### src/rtl/control_unit_pkg.sv
// Shared types and encodings for the multicycle RV64I control unit.
package control_pkg;

    // FSM states, one per microstep of the multicycle sequence.
    typedef enum logic [4:0] {
        FETCH,
        FETCH2,
        DECODE,
        EX_R,
        EX_I,
        EX_LUI,
        ALU_WB,
        ADDR,
        MEM_RD,
        MEM_WAIT,
        LD_WB,
        ST,
        BRANCH,
        BR_NT,
        JALR_ADDR,
        JAL_LINK,
        JAL_JUMP,
        HALT
    } state_t;

    // ALU operation selector driven to the datapath.
    typedef enum logic [3:0] {
        ALU_ADD    = 4'd0,
        ALU_SUB    = 4'd1,
        ALU_AND    = 4'd2,
        ALU_OR     = 4'd3,
        ALU_XOR    = 4'd4,
        ALU_SLL    = 4'd5,
        ALU_SRL    = 4'd6,
        ALU_SRA    = 4'd7,
        ALU_SLT    = 4'd8,
        ALU_PASS_B = 4'd9
    } alu_op_t;

    // Major opcodes of the supported subset.
    localparam logic [6:0] OPC_OP     = 7'b0110011;
    localparam logic [6:0] OPC_OP_IMM = 7'b0010011;
    localparam logic [6:0] OPC_LOAD   = 7'b0000011;
    localparam logic [6:0] OPC_STORE  = 7'b0100011;
    localparam logic [6:0] OPC_BRANCH = 7'b1100011;
    localparam logic [6:0] OPC_JAL    = 7'b1101111;
    localparam logic [6:0] OPC_JALR   = 7'b1100111;
    localparam logic [6:0] OPC_LUI    = 7'b0110111;

    // Load/store width splice encodings (match funct3[1:0]).
    localparam logic [1:0] SPLICE_BYTE   = 2'd0;
    localparam logic [1:0] SPLICE_HALF   = 2'd1;
    localparam logic [1:0] SPLICE_WORD   = 2'd2;
    localparam logic [1:0] SPLICE_DOUBLE = 2'd3;

    // ALU B-operand mux selects.
    localparam logic [1:0] SRC_B_REG      = 2'd0;
    localparam logic [1:0] SRC_B_FOUR     = 2'd1;
    localparam logic [1:0] SRC_B_IMM      = 2'd2;
    localparam logic [1:0] SRC_B_IMM_SHL2 = 2'd3;

    // Register-file write-back source selects.
    localparam logic [1:0] WB_ALUOUT = 2'd0;
    localparam logic [1:0] WB_LOAD   = 2'd1;
    localparam logic [1:0] WB_PC     = 2'd2;

    // Every registered control flag the FSM drives.
    typedef struct packed {
        logic       pc_write;
        logic       pc_write_cond;
        logic       pc_source;
        logic       alu_src_a;
        logic [1:0] alu_src_b;
        alu_op_t    alu_op;
        logic       load_aout;
        logic       reg_write;
        logic       load_reg_a;
        logic       load_reg_b;
        logic       load_mdr;
        logic       imem_read;
        logic       ir_write;
        logic [1:0] mem_to_reg;
        logic       dmem_op;
        logic [1:0] load_splice;
        logic [1:0] store_splice;
        logic       halted;
    } ctrl_t;

    localparam ctrl_t CTRL_IDLE = '0;

    // Branch funct3 values this control unit can evaluate.
    function automatic logic branch_legal(input logic [2:0] funct3);
        return (funct3 == 3'b000) || (funct3 == 3'b001) ||
               (funct3 == 3'b100) || (funct3 == 3'b101);
    endfunction

    // Branch outcome from the signed-compare ALU flags.
    function automatic logic branch_taken(input logic [2:0] funct3,
                                          input logic       equal,
                                          input logic       less);
        logic t;
        case (funct3)
            3'b000:  t = equal;
            3'b001:  t = !equal;
            3'b100:  t = less;
            3'b101:  t = !less;
            default: t = 1'b0;
        endcase
        return t;
    endfunction

endpackage

### src/rtl/control_unit_if.sv
// Control/status bundle between the control unit and the RV64 datapath.
interface control_unit_if;
    import control_pkg::*;

    // Status from the datapath.
    logic [31:0] instruction;
    logic        alu_zero;
    logic        alu_equal;
    logic        alu_greater;
    logic        alu_less;

    // Control to the datapath.
    logic        PCWrite;
    logic        PCWriteCond;
    logic        PCWriteState;
    logic        PCSource;
    logic        ALUSrcA;
    logic [1:0]  ALUSrcB;
    alu_op_t     ALUOp;
    logic        LoadAOut;
    logic        RegWrite;
    logic        LoadRegA;
    logic        LoadRegB;
    logic        LoadMDR;
    logic        IMemRead;
    logic        IRWrite;
    logic [1:0]  MemToReg;
    logic        DMemOp;
    logic [1:0]  LoadSplice;
    logic [1:0]  StoreSplice;
    logic        halted;

    // Control unit side.
    modport master (
        input  instruction, alu_zero, alu_equal, alu_greater, alu_less,
        output PCWrite, PCWriteCond, PCWriteState, PCSource, ALUSrcA, ALUSrcB,
               ALUOp, LoadAOut, RegWrite, LoadRegA, LoadRegB, LoadMDR,
               IMemRead, IRWrite, MemToReg, DMemOp, LoadSplice, StoreSplice,
               halted
    );

    // Datapath side.
    modport slave (
        output instruction, alu_zero, alu_equal, alu_greater, alu_less,
        input  PCWrite, PCWriteCond, PCWriteState, PCSource, ALUSrcA, ALUSrcB,
               ALUOp, LoadAOut, RegWrite, LoadRegA, LoadRegB, LoadMDR,
               IMemRead, IRWrite, MemToReg, DMemOp, LoadSplice, StoreSplice,
               halted
    );

endinterface

### src/rtl/control_unit_alu_op_decoder.sv
// Maps opcode/funct3/funct7 of R- and I-type ALU instructions to an ALU op;
// flags encodings the datapath cannot execute so the FSM can halt.
module alu_op_decoder
    import control_pkg::*;
(
    input  logic [6:0] opcode,
    input  logic [2:0] funct3,
    input  logic [6:0] funct7,
    output alu_op_t    alu_op,
    output logic       illegal
);

    // Combinational op lookup; shift-immediates use funct7[6:1] since
    // RV64 shamt occupies bit 25.
    always_comb begin
        // NOTE: defaults first so every path assigns both outputs and no latch is inferred.
        alu_op  = ALU_ADD;
        illegal = 1'b0;
        if (opcode == OPC_OP) begin
            case (funct3)
                3'b000: begin
                    if (funct7 == 7'b0000000)      alu_op = ALU_ADD;
                    else if (funct7 == 7'b0100000) alu_op = ALU_SUB;
                    else                           illegal = 1'b1;
                end
                3'b001: begin alu_op = ALU_SLL; illegal = (funct7 != 7'b0); end
                3'b010: begin alu_op = ALU_SLT; illegal = (funct7 != 7'b0); end
                3'b100: begin alu_op = ALU_XOR; illegal = (funct7 != 7'b0); end
                3'b101: begin
                    if (funct7 == 7'b0000000)      alu_op = ALU_SRL;
                    else if (funct7 == 7'b0100000) alu_op = ALU_SRA;
                    else                           illegal = 1'b1;
                end
                3'b110: begin alu_op = ALU_OR;  illegal = (funct7 != 7'b0); end
                3'b111: begin alu_op = ALU_AND; illegal = (funct7 != 7'b0); end
                default: illegal = 1'b1;
            endcase
        end else if (opcode == OPC_OP_IMM) begin
            case (funct3)
                3'b000: alu_op = ALU_ADD;
                3'b010: alu_op = ALU_SLT;
                3'b100: alu_op = ALU_XOR;
                3'b110: alu_op = ALU_OR;
                3'b111: alu_op = ALU_AND;
                3'b001: begin alu_op = ALU_SLL; illegal = (funct7[6:1] != 6'b0); end
                3'b101: begin
                    if (funct7[6:1] == 6'b000000)      alu_op = ALU_SRL;
                    else if (funct7[6:1] == 6'b010000) alu_op = ALU_SRA;
                    else                               illegal = 1'b1;
                end
                default: illegal = 1'b1;
            endcase
        end
    end

endmodule

### src/rtl/control_unit.sv
// Multicycle control FSM for the RV64I datapath: sequences fetch, decode,
// execute, memory and write-back, and halts on ebreak/illegal encodings.
module control_unit
    import control_pkg::*;
(
    input  logic           clk,
    input  logic           reset,
    control_unit_if.master bus
);

    logic [6:0] opcode;
    logic [2:0] funct3;
    logic [6:0] funct7;
    alu_op_t    dec_op;
    logic       dec_illegal;
    logic       taken;
    logic       started;
    state_t     state;
    state_t     state_next;
    ctrl_t      ctrl_q;
    logic       unused_bits;

    assign opcode = bus.instruction[6:0];
    assign funct3 = bus.instruction[14:12];
    assign funct7 = bus.instruction[31:25];
    assign taken  = branch_taken(funct3, bus.alu_equal, bus.alu_less);

    // Register indices, immediates and the remaining flags belong to the datapath.
    assign unused_bits = ^{bus.alu_zero, bus.alu_greater,
                           bus.instruction[24:15], bus.instruction[11:7]};

    alu_op_decoder u_alu_op_decoder (
        .opcode  (opcode),
        .funct3  (funct3),
        .funct7  (funct7),
        .alu_op  (dec_op),
        .illegal (dec_illegal)
    );

    // Adds the shared "PC <= PC + 4" step to a control word.
    function automatic ctrl_t with_pc4(input ctrl_t c_in);
        ctrl_t c;
        c           = c_in;
        c.alu_src_a = 1'b0;
        c.alu_src_b = SRC_B_FOUR;
        c.alu_op    = ALU_ADD;
        c.pc_source = 1'b0;
        c.pc_write  = 1'b1;
        return c;
    endfunction

    // Moore control word for a state; flags not set here stay 0.
    function automatic ctrl_t decode_ctrl(input state_t     s,
                                          input alu_op_t    op,
                                          input logic [1:0] splice);
        ctrl_t c;
        c = CTRL_IDLE;
        case (s)
            FETCH:  c.imem_read = 1'b1;
            FETCH2: c.ir_write  = 1'b1;
            DECODE: begin
                c.load_reg_a = 1'b1;
                c.load_reg_b = 1'b1;
                c.alu_src_b  = SRC_B_IMM;
                c.load_aout  = 1'b1;
            end
            EX_R: begin
                c.alu_src_a = 1'b1;
                c.alu_src_b = SRC_B_REG;
                c.alu_op    = op;
                c.load_aout = 1'b1;
            end
            EX_I: begin
                c.alu_src_a = 1'b1;
                c.alu_src_b = SRC_B_IMM;
                c.alu_op    = op;
                c.load_aout = 1'b1;
            end
            EX_LUI: begin
                c.alu_src_b = SRC_B_IMM;
                c.alu_op    = ALU_PASS_B;
                c.load_aout = 1'b1;
            end
            ALU_WB: begin
                c            = with_pc4(c);
                c.reg_write  = 1'b1;
                c.mem_to_reg = WB_ALUOUT;
            end
            ADDR, JALR_ADDR: begin
                c.alu_src_a = 1'b1;
                c.alu_src_b = SRC_B_IMM;
                c.load_aout = 1'b1;
            end
            MEM_WAIT: c.load_mdr = 1'b1;
            LD_WB: begin
                c             = with_pc4(c);
                c.reg_write   = 1'b1;
                c.mem_to_reg  = WB_LOAD;
                c.load_splice = splice;
            end
            ST: begin
                c              = with_pc4(c);
                c.dmem_op      = 1'b1;
                c.store_splice = splice;
            end
            BRANCH: begin
                c.alu_src_a     = 1'b1;
                c.alu_src_b     = SRC_B_REG;
                c.alu_op        = ALU_SUB;
                c.pc_write_cond = 1'b1;
                c.pc_source     = 1'b1;
            end
            BR_NT, JAL_LINK: c = with_pc4(c);
            JAL_JUMP: begin
                c.reg_write  = 1'b1;
                c.mem_to_reg = WB_PC;
                c.pc_source  = 1'b1;
                c.pc_write   = 1'b1;
            end
            HALT:    c.halted = 1'b1;
            default: c = CTRL_IDLE;
        endcase
        return c;
    endfunction

    // Next-state selection, including decode dispatch and branch resolution.
    always_comb begin
        state_next = state;
        case (state)
            FETCH:  state_next = FETCH2;
            FETCH2: state_next = DECODE;
            DECODE: begin
                case (opcode)
                    OPC_OP:     state_next = dec_illegal ? HALT : EX_R;
                    OPC_OP_IMM: state_next = dec_illegal ? HALT : EX_I;
                    OPC_LOAD,
                    OPC_STORE:  state_next = funct3[2] ? HALT : ADDR;
                    OPC_BRANCH: state_next = branch_legal(funct3) ? BRANCH : HALT;
                    OPC_JAL:    state_next = JAL_LINK;
                    OPC_JALR:   state_next = JALR_ADDR;
                    OPC_LUI:    state_next = EX_LUI;
                    default:    state_next = HALT;
                endcase
            end
            EX_R, EX_I, EX_LUI: state_next = ALU_WB;
            ADDR:      state_next = (opcode == OPC_LOAD) ? MEM_RD : ST;
            MEM_RD:    state_next = MEM_WAIT;
            MEM_WAIT:  state_next = LD_WB;
            BRANCH:    state_next = taken ? FETCH : BR_NT;
            JALR_ADDR: state_next = JAL_LINK;
            JAL_LINK:  state_next = JAL_JUMP;
            ALU_WB, LD_WB, ST, BR_NT, JAL_JUMP: state_next = FETCH;
            HALT:      state_next = HALT;
            default:   state_next = HALT;
        endcase
    end

    // State and registered control word; the first edge after reset only
    // presents the FETCH controls so reset itself keeps every flag low.
    always_ff @(posedge clk or posedge reset) begin
        if (reset) begin
            // NOTE: sequential state uses non-blocking assignments so every register samples pre-edge values.
            state   <= FETCH;
            ctrl_q  <= CTRL_IDLE;
            started <= 1'b0;
        end else if (!started) begin
            started <= 1'b1;
            ctrl_q  <= decode_ctrl(FETCH, dec_op, funct3[1:0]);
        end else begin
            state  <= state_next;
            ctrl_q <= decode_ctrl(state_next, dec_op, funct3[1:0]);
        end
    end

    assign bus.PCWrite      = ctrl_q.pc_write;
    assign bus.PCWriteCond  = ctrl_q.pc_write_cond;
    assign bus.PCWriteState = ctrl_q.pc_write | (ctrl_q.pc_write_cond & taken);
    assign bus.PCSource     = ctrl_q.pc_source;
    assign bus.ALUSrcA      = ctrl_q.alu_src_a;
    assign bus.ALUSrcB      = ctrl_q.alu_src_b;
    assign bus.ALUOp        = ctrl_q.alu_op;
    assign bus.LoadAOut     = ctrl_q.load_aout;
    assign bus.RegWrite     = ctrl_q.reg_write;
    assign bus.LoadRegA     = ctrl_q.load_reg_a;
    assign bus.LoadRegB     = ctrl_q.load_reg_b;
    assign bus.LoadMDR      = ctrl_q.load_mdr;
    assign bus.IMemRead     = ctrl_q.imem_read;
    assign bus.IRWrite      = ctrl_q.ir_write;
    assign bus.MemToReg     = ctrl_q.mem_to_reg;
    assign bus.DMemOp       = ctrl_q.dmem_op;
    assign bus.LoadSplice   = ctrl_q.load_splice;
    assign bus.StoreSplice  = ctrl_q.store_splice;
    assign bus.halted       = ctrl_q.halted;

endmodule

### src/flat_wrapper.sv
// flat-port wrapper written by rule: the top's interface ports become plain ports
module control_unit_flat import control_pkg::*;
  (clk, reset, bus_instruction, bus_alu_zero, bus_alu_equal, bus_alu_greater, bus_alu_less, bus_PCWrite, bus_PCWriteCond, bus_PCWriteState, bus_PCSource, bus_ALUSrcA, bus_ALUSrcB, bus_ALUOp, bus_LoadAOut, bus_RegWrite, bus_LoadRegA, bus_LoadRegB, bus_LoadMDR, bus_IMemRead, bus_IRWrite, bus_MemToReg, bus_DMemOp, bus_LoadSplice, bus_StoreSplice, bus_halted);
  control_unit_if bus_i ();
  input  logic clk;
  input  logic reset;
  input wire logic [$bits(bus_i.instruction)-1:0] bus_instruction;
  input wire logic [$bits(bus_i.alu_zero)-1:0] bus_alu_zero;
  input wire logic [$bits(bus_i.alu_equal)-1:0] bus_alu_equal;
  input wire logic [$bits(bus_i.alu_greater)-1:0] bus_alu_greater;
  input wire logic [$bits(bus_i.alu_less)-1:0] bus_alu_less;
  output wire logic [$bits(bus_i.PCWrite)-1:0] bus_PCWrite;
  output wire logic [$bits(bus_i.PCWriteCond)-1:0] bus_PCWriteCond;
  output wire logic [$bits(bus_i.PCWriteState)-1:0] bus_PCWriteState;
  output wire logic [$bits(bus_i.PCSource)-1:0] bus_PCSource;
  output wire logic [$bits(bus_i.ALUSrcA)-1:0] bus_ALUSrcA;
  output wire logic [$bits(bus_i.ALUSrcB)-1:0] bus_ALUSrcB;
  output wire logic [$bits(bus_i.ALUOp)-1:0] bus_ALUOp;
  output wire logic [$bits(bus_i.LoadAOut)-1:0] bus_LoadAOut;
  output wire logic [$bits(bus_i.RegWrite)-1:0] bus_RegWrite;
  output wire logic [$bits(bus_i.LoadRegA)-1:0] bus_LoadRegA;
  output wire logic [$bits(bus_i.LoadRegB)-1:0] bus_LoadRegB;
  output wire logic [$bits(bus_i.LoadMDR)-1:0] bus_LoadMDR;
  output wire logic [$bits(bus_i.IMemRead)-1:0] bus_IMemRead;
  output wire logic [$bits(bus_i.IRWrite)-1:0] bus_IRWrite;
  output wire logic [$bits(bus_i.MemToReg)-1:0] bus_MemToReg;
  output wire logic [$bits(bus_i.DMemOp)-1:0] bus_DMemOp;
  output wire logic [$bits(bus_i.LoadSplice)-1:0] bus_LoadSplice;
  output wire logic [$bits(bus_i.StoreSplice)-1:0] bus_StoreSplice;
  output wire logic [$bits(bus_i.halted)-1:0] bus_halted;
  assign bus_i.instruction = bus_instruction;
  assign bus_i.alu_zero = bus_alu_zero;
  assign bus_i.alu_equal = bus_alu_equal;
  assign bus_i.alu_greater = bus_alu_greater;
  assign bus_i.alu_less = bus_alu_less;
  assign bus_PCWrite = bus_i.PCWrite;
  assign bus_PCWriteCond = bus_i.PCWriteCond;
  assign bus_PCWriteState = bus_i.PCWriteState;
  assign bus_PCSource = bus_i.PCSource;
  assign bus_ALUSrcA = bus_i.ALUSrcA;
  assign bus_ALUSrcB = bus_i.ALUSrcB;
  assign bus_ALUOp = bus_i.ALUOp;
  assign bus_LoadAOut = bus_i.LoadAOut;
  assign bus_RegWrite = bus_i.RegWrite;
  assign bus_LoadRegA = bus_i.LoadRegA;
  assign bus_LoadRegB = bus_i.LoadRegB;
  assign bus_LoadMDR = bus_i.LoadMDR;
  assign bus_IMemRead = bus_i.IMemRead;
  assign bus_IRWrite = bus_i.IRWrite;
  assign bus_MemToReg = bus_i.MemToReg;
  assign bus_DMemOp = bus_i.DMemOp;
  assign bus_LoadSplice = bus_i.LoadSplice;
  assign bus_StoreSplice = bus_i.StoreSplice;
  assign bus_halted = bus_i.halted;
  control_unit u_core (.clk(clk), .reset(reset), .bus(bus_i));
endmodule
### config.mk
export PLATFORM = ihp-sg13g2
export DESIGN_NAME = control_unit_flat
export DESIGN_NICKNAME = d
export VERILOG_FILES = /design/src/rtl/control_unit_pkg.sv /design/src/rtl/control_unit_if.sv /design/src/rtl/control_unit_alu_op_decoder.sv /design/src/rtl/control_unit.sv /design/src/flat_wrapper.sv
export SDC_FILE = /design/constraint.sdc
export NUM_CORES = 1
export LEC_CHECK = 0
export ABC_AREA = 1
export BUFFER_PORTS_ARGS = -buffer_cell sg13g2_buf_2
export CAP_MARGIN = 20
export CORE_MARGIN = 20
export CORE_UTILIZATION = 54
export CTS_BUF_LIST = sg13g2_buf_8
export DETAILED_ROUTE_END_ITERATION = 8
export GPL_ROUTABILITY_DRIVEN = 0
export GPL_TIMING_DRIVEN = 0
export PLACE_DENSITY = 0.84
export SYNTH_ARGS = -nofsm -noshare
export SYNTH_HDL_FRONTEND = slang
export SYNTH_SLANG_ARGS = --single-unit
### constraint.sdc
create_clock -name clk -period 1.7 [get_ports clk]
set_input_delay 0.085 -clock clk [delete_from_list [all_inputs] [get_ports clk]]
set_output_delay 0.085 -clock clk [all_outputs]
set_load 0.01 [all_outputs]
==> reports/results.txt <==
Top Ports -> 64
Clk_skew -> 1.77 ps
Chip height -> 119 um
Setup crit start kind -> flop
Vias -> 1854
# resized after CTS -> 0
Cell count after synthesis -> 262
RSZ-0062 raised after global routing -> no
Setup TNS -> 0 ps
Layout cell share with drive strength beyond 1 -> 0.244
Worst setup EP type -> flop
Area growth, synth to finish -> 21.1%
Hold buffer count at cts -> 0
Die W -> 119 um
Area leader, netlist -> dfrbpq_1
CP arrival -> 1580 ps
N_taps -> 0
Critical-path maximum fanout -> 8
Count of different cell masters after synthesis -> 24
Maximum VDD drop -> 3.88 mV
Simple-gate share of the synthesized area -> 0.403
Post-DR wirelength/cell -> 20.5 um
Core area -> 5910 um2
Worst skew pair latency -> 160 ps
Die ar. -> 14100 um2
Max-fanout violation count -> 0
ANT nets after route -> 0
Crit share post-route -> 0.905
Final #Nets -> 366
Final wirelength -> 6710 um
Final Max Slew Viols -> 0
Fill cell count -> 316
Placed cell area -> 3820 um2
Design area -> 4050 um2
Worst-margin pin slew -> 318 ps
Post-Syn Area per Cell -> 12.8 um2
DP HPWL -> 5430 um
CP Class -> reg2reg
DRC errors left -> 0
H-tree level count -> 3
Commonest non-fill, non-tap cells in the layout -> nand2_1, buf_2, nor2_1, inv_1, dfrbpq_1
Number of global-route vias before repair -> 1856
CTS buffer count -> 9
Grt ovf -> 0
Status -> finished clean
# clock sinks -> 30
Type of the tightest min-delay check -> in2reg
Clock slew at reported path FFs -> 20 ps
Final setup violation count -> 0
Initial antenna violation count -> 0
FP Rows -> 20
CTS tree -> done
Post-layout min period -> 1540 ps
Post-CTS Setup Inserts -> 0
Clk buf depth -> 2
Largest net degree at the start of global routing -> 9
Largest family of logic cells by synthesized area -> simple AND/OR/NAND/NOR gates
Post-synthesis xor/xnor area fraction -> 0
Commonest non-fill, non-tap cell in the layout -> nand2_1
Global-route wire length before repair -> 10800 um
Initial Util -> 0.565
PwrDens -> 640 nW/um2
Drt first pass iters -> 4
Synth Warn # -> 1
Ant. Diodes -> 0
GRT Overall Usage -> 0.0691
Port buffer count -> 46
Max Clk Rate -> 650 MHz
Max_cap viols -> 0
Slew headroom -> 0.873
Multiplexer share of the synthesized area -> 0
Syn nets -> 300
Proportion of netlist area held by the largest area contributor -> 0.440
Synthesized area -> 3340 um2
Post-synthesis compound-gate area fraction -> 0.0874
Static leakage -> 137 nW
Starting DRC count in detailed routing -> 77
Root Driver -> buf_8
Vias/cell -> 5.65
Synth top area cells -> dfrbpq_1, nand2_1, nor2_1
Flops & latches, synth -> 30
Required time worst endpoint -> 1750 ps
Final hold vios -> 0
Register area share after synthesis -> 0.440
==> power by group <==
part | internal [mW] | total, mW | switching (mW)
clock network | 0.390 | 0.583 | 0.192
registers | 1.17 | 1.24 | 0.0673
logic | 0.280 | 0.767 | 0.487
total | 1.84 | 2.59 | 0.746
==> Yosys cell counts <==
library cell	n
inv_1	30
nand2_2	9
nand2_1	56
tiehi	1
nor2_1	41
inv_4	1
nand2b_2	1
nand2b_1	4
nor2_2	6
nor2b_1	1
a21o_1	2
nand3_1	27
inv_2	4
nor3_1	14
nor4_1	1
dfrbpq_1	30
buf_1	3
a21oi_1	14
o21ai_1	11
nor2b_2	1
nor3_2	1
a21oi_2	2
and2_1	1
a22oi_1	1
==> worst max-delay path, cell delays in order (launching register included) <==
cell      delay (ps)
dfrbpq_1         270
nand2_1          130
nor3_1           280
nor2_1           100
nand2_1           50
nand2b_1         100
inv_1             60
nor2_1           110
nand3_1          200
inv_2             60
nor2b_2           30
nand2_2           30
==> metal layers <==
| layer | GRT usage | vias to the layer above | wire length, um |
|---|---|---|---|
| Metal1 | - | 990 | - |
| Metal4 | 0 | 3 | 319 |
| Metal3 | 0.0999 | 60 | 2730 |
| Metal5 | 0 | - | 28 |
| Metal2 | 0.188 | 801 | 3630 |
==> flip-flops by register name, indices dropped and copies added (netlist names), 2 cells and up <==
name                    cells
u_core.bus.ALUSrcB          2
u_core.bus.MemToReg         2
u_core.bus.LoadSplice       2
u_core.state                5
u_core.bus.StoreSplice      2
u_core.bus.ALUOp            4
==> kinds of logic (layout without fill, tap and decap cells) <==
kind of cell / Yosys count / count (layout)
and+or+nand+nor: 163 / 163
buffers and inverters: 38 / 104
AOI/OAI and AO/OA: 30 / 30
DFF: 30 / 30
other: 1 / 1
==> layout make-up <==
class,instances,area [um2],area share
plain buffers,3,21.8,0.00538
clock buffers,9,212,0.0524
clock inverters,2,10.9,0.00269
inverters,35,203,0.0502
multi-input cells,193,1640,0.405
flip-flops and latches,30,1470,0.363
tie cells,1,7.26,0.00179
repair buffers,55,483,0.119
==> worst paths after layout <==
kind / startpoint / end / slack, ps / cells after the start
min in group asynchronous: reset / u_core.bus.StoreSplice[1]$_DFF_PP0_ / 310 / 3
max reg2reg: u_core.state[0]$_DFFE_PP0P_ / u_core.bus.ALUOp[0]$_DFF_PP0_ / 160 / 11
min reg2reg: u_core.state[3]$_DFFE_PP0P_ / u_core.state[3]$_DFFE_PP0P_ / 350 / 2
max: u_core.state[0]$_DFFE_PP0P_ / u_core.bus.ALUOp[0]$_DFF_PP0_ / 160 / 11
max in group asynchronous: reset / u_core.state[4]$_DFFE_PP0P_ / 1040 / 4
min: bus_instruction[12] / u_core.bus.LoadSplice[0]$_DFF_PP0_ / 110 / 3
==> metrics by stage <==
stage	cells	setup slack, ps	power, mW	util	hold slack [ps]
after floorplan	262	455	1.76	-	171
after global placement	308	204	1.97	0.636	283
after detailed placement	317	101	2.00	0.647	286
after CTS	328	174	2.60	0.684	110
after global routing	328	26.2	2.72	0.684	111
final	328	162	2.59	0.684	114
Note: power is estimated with default switching activity, not from simulation.
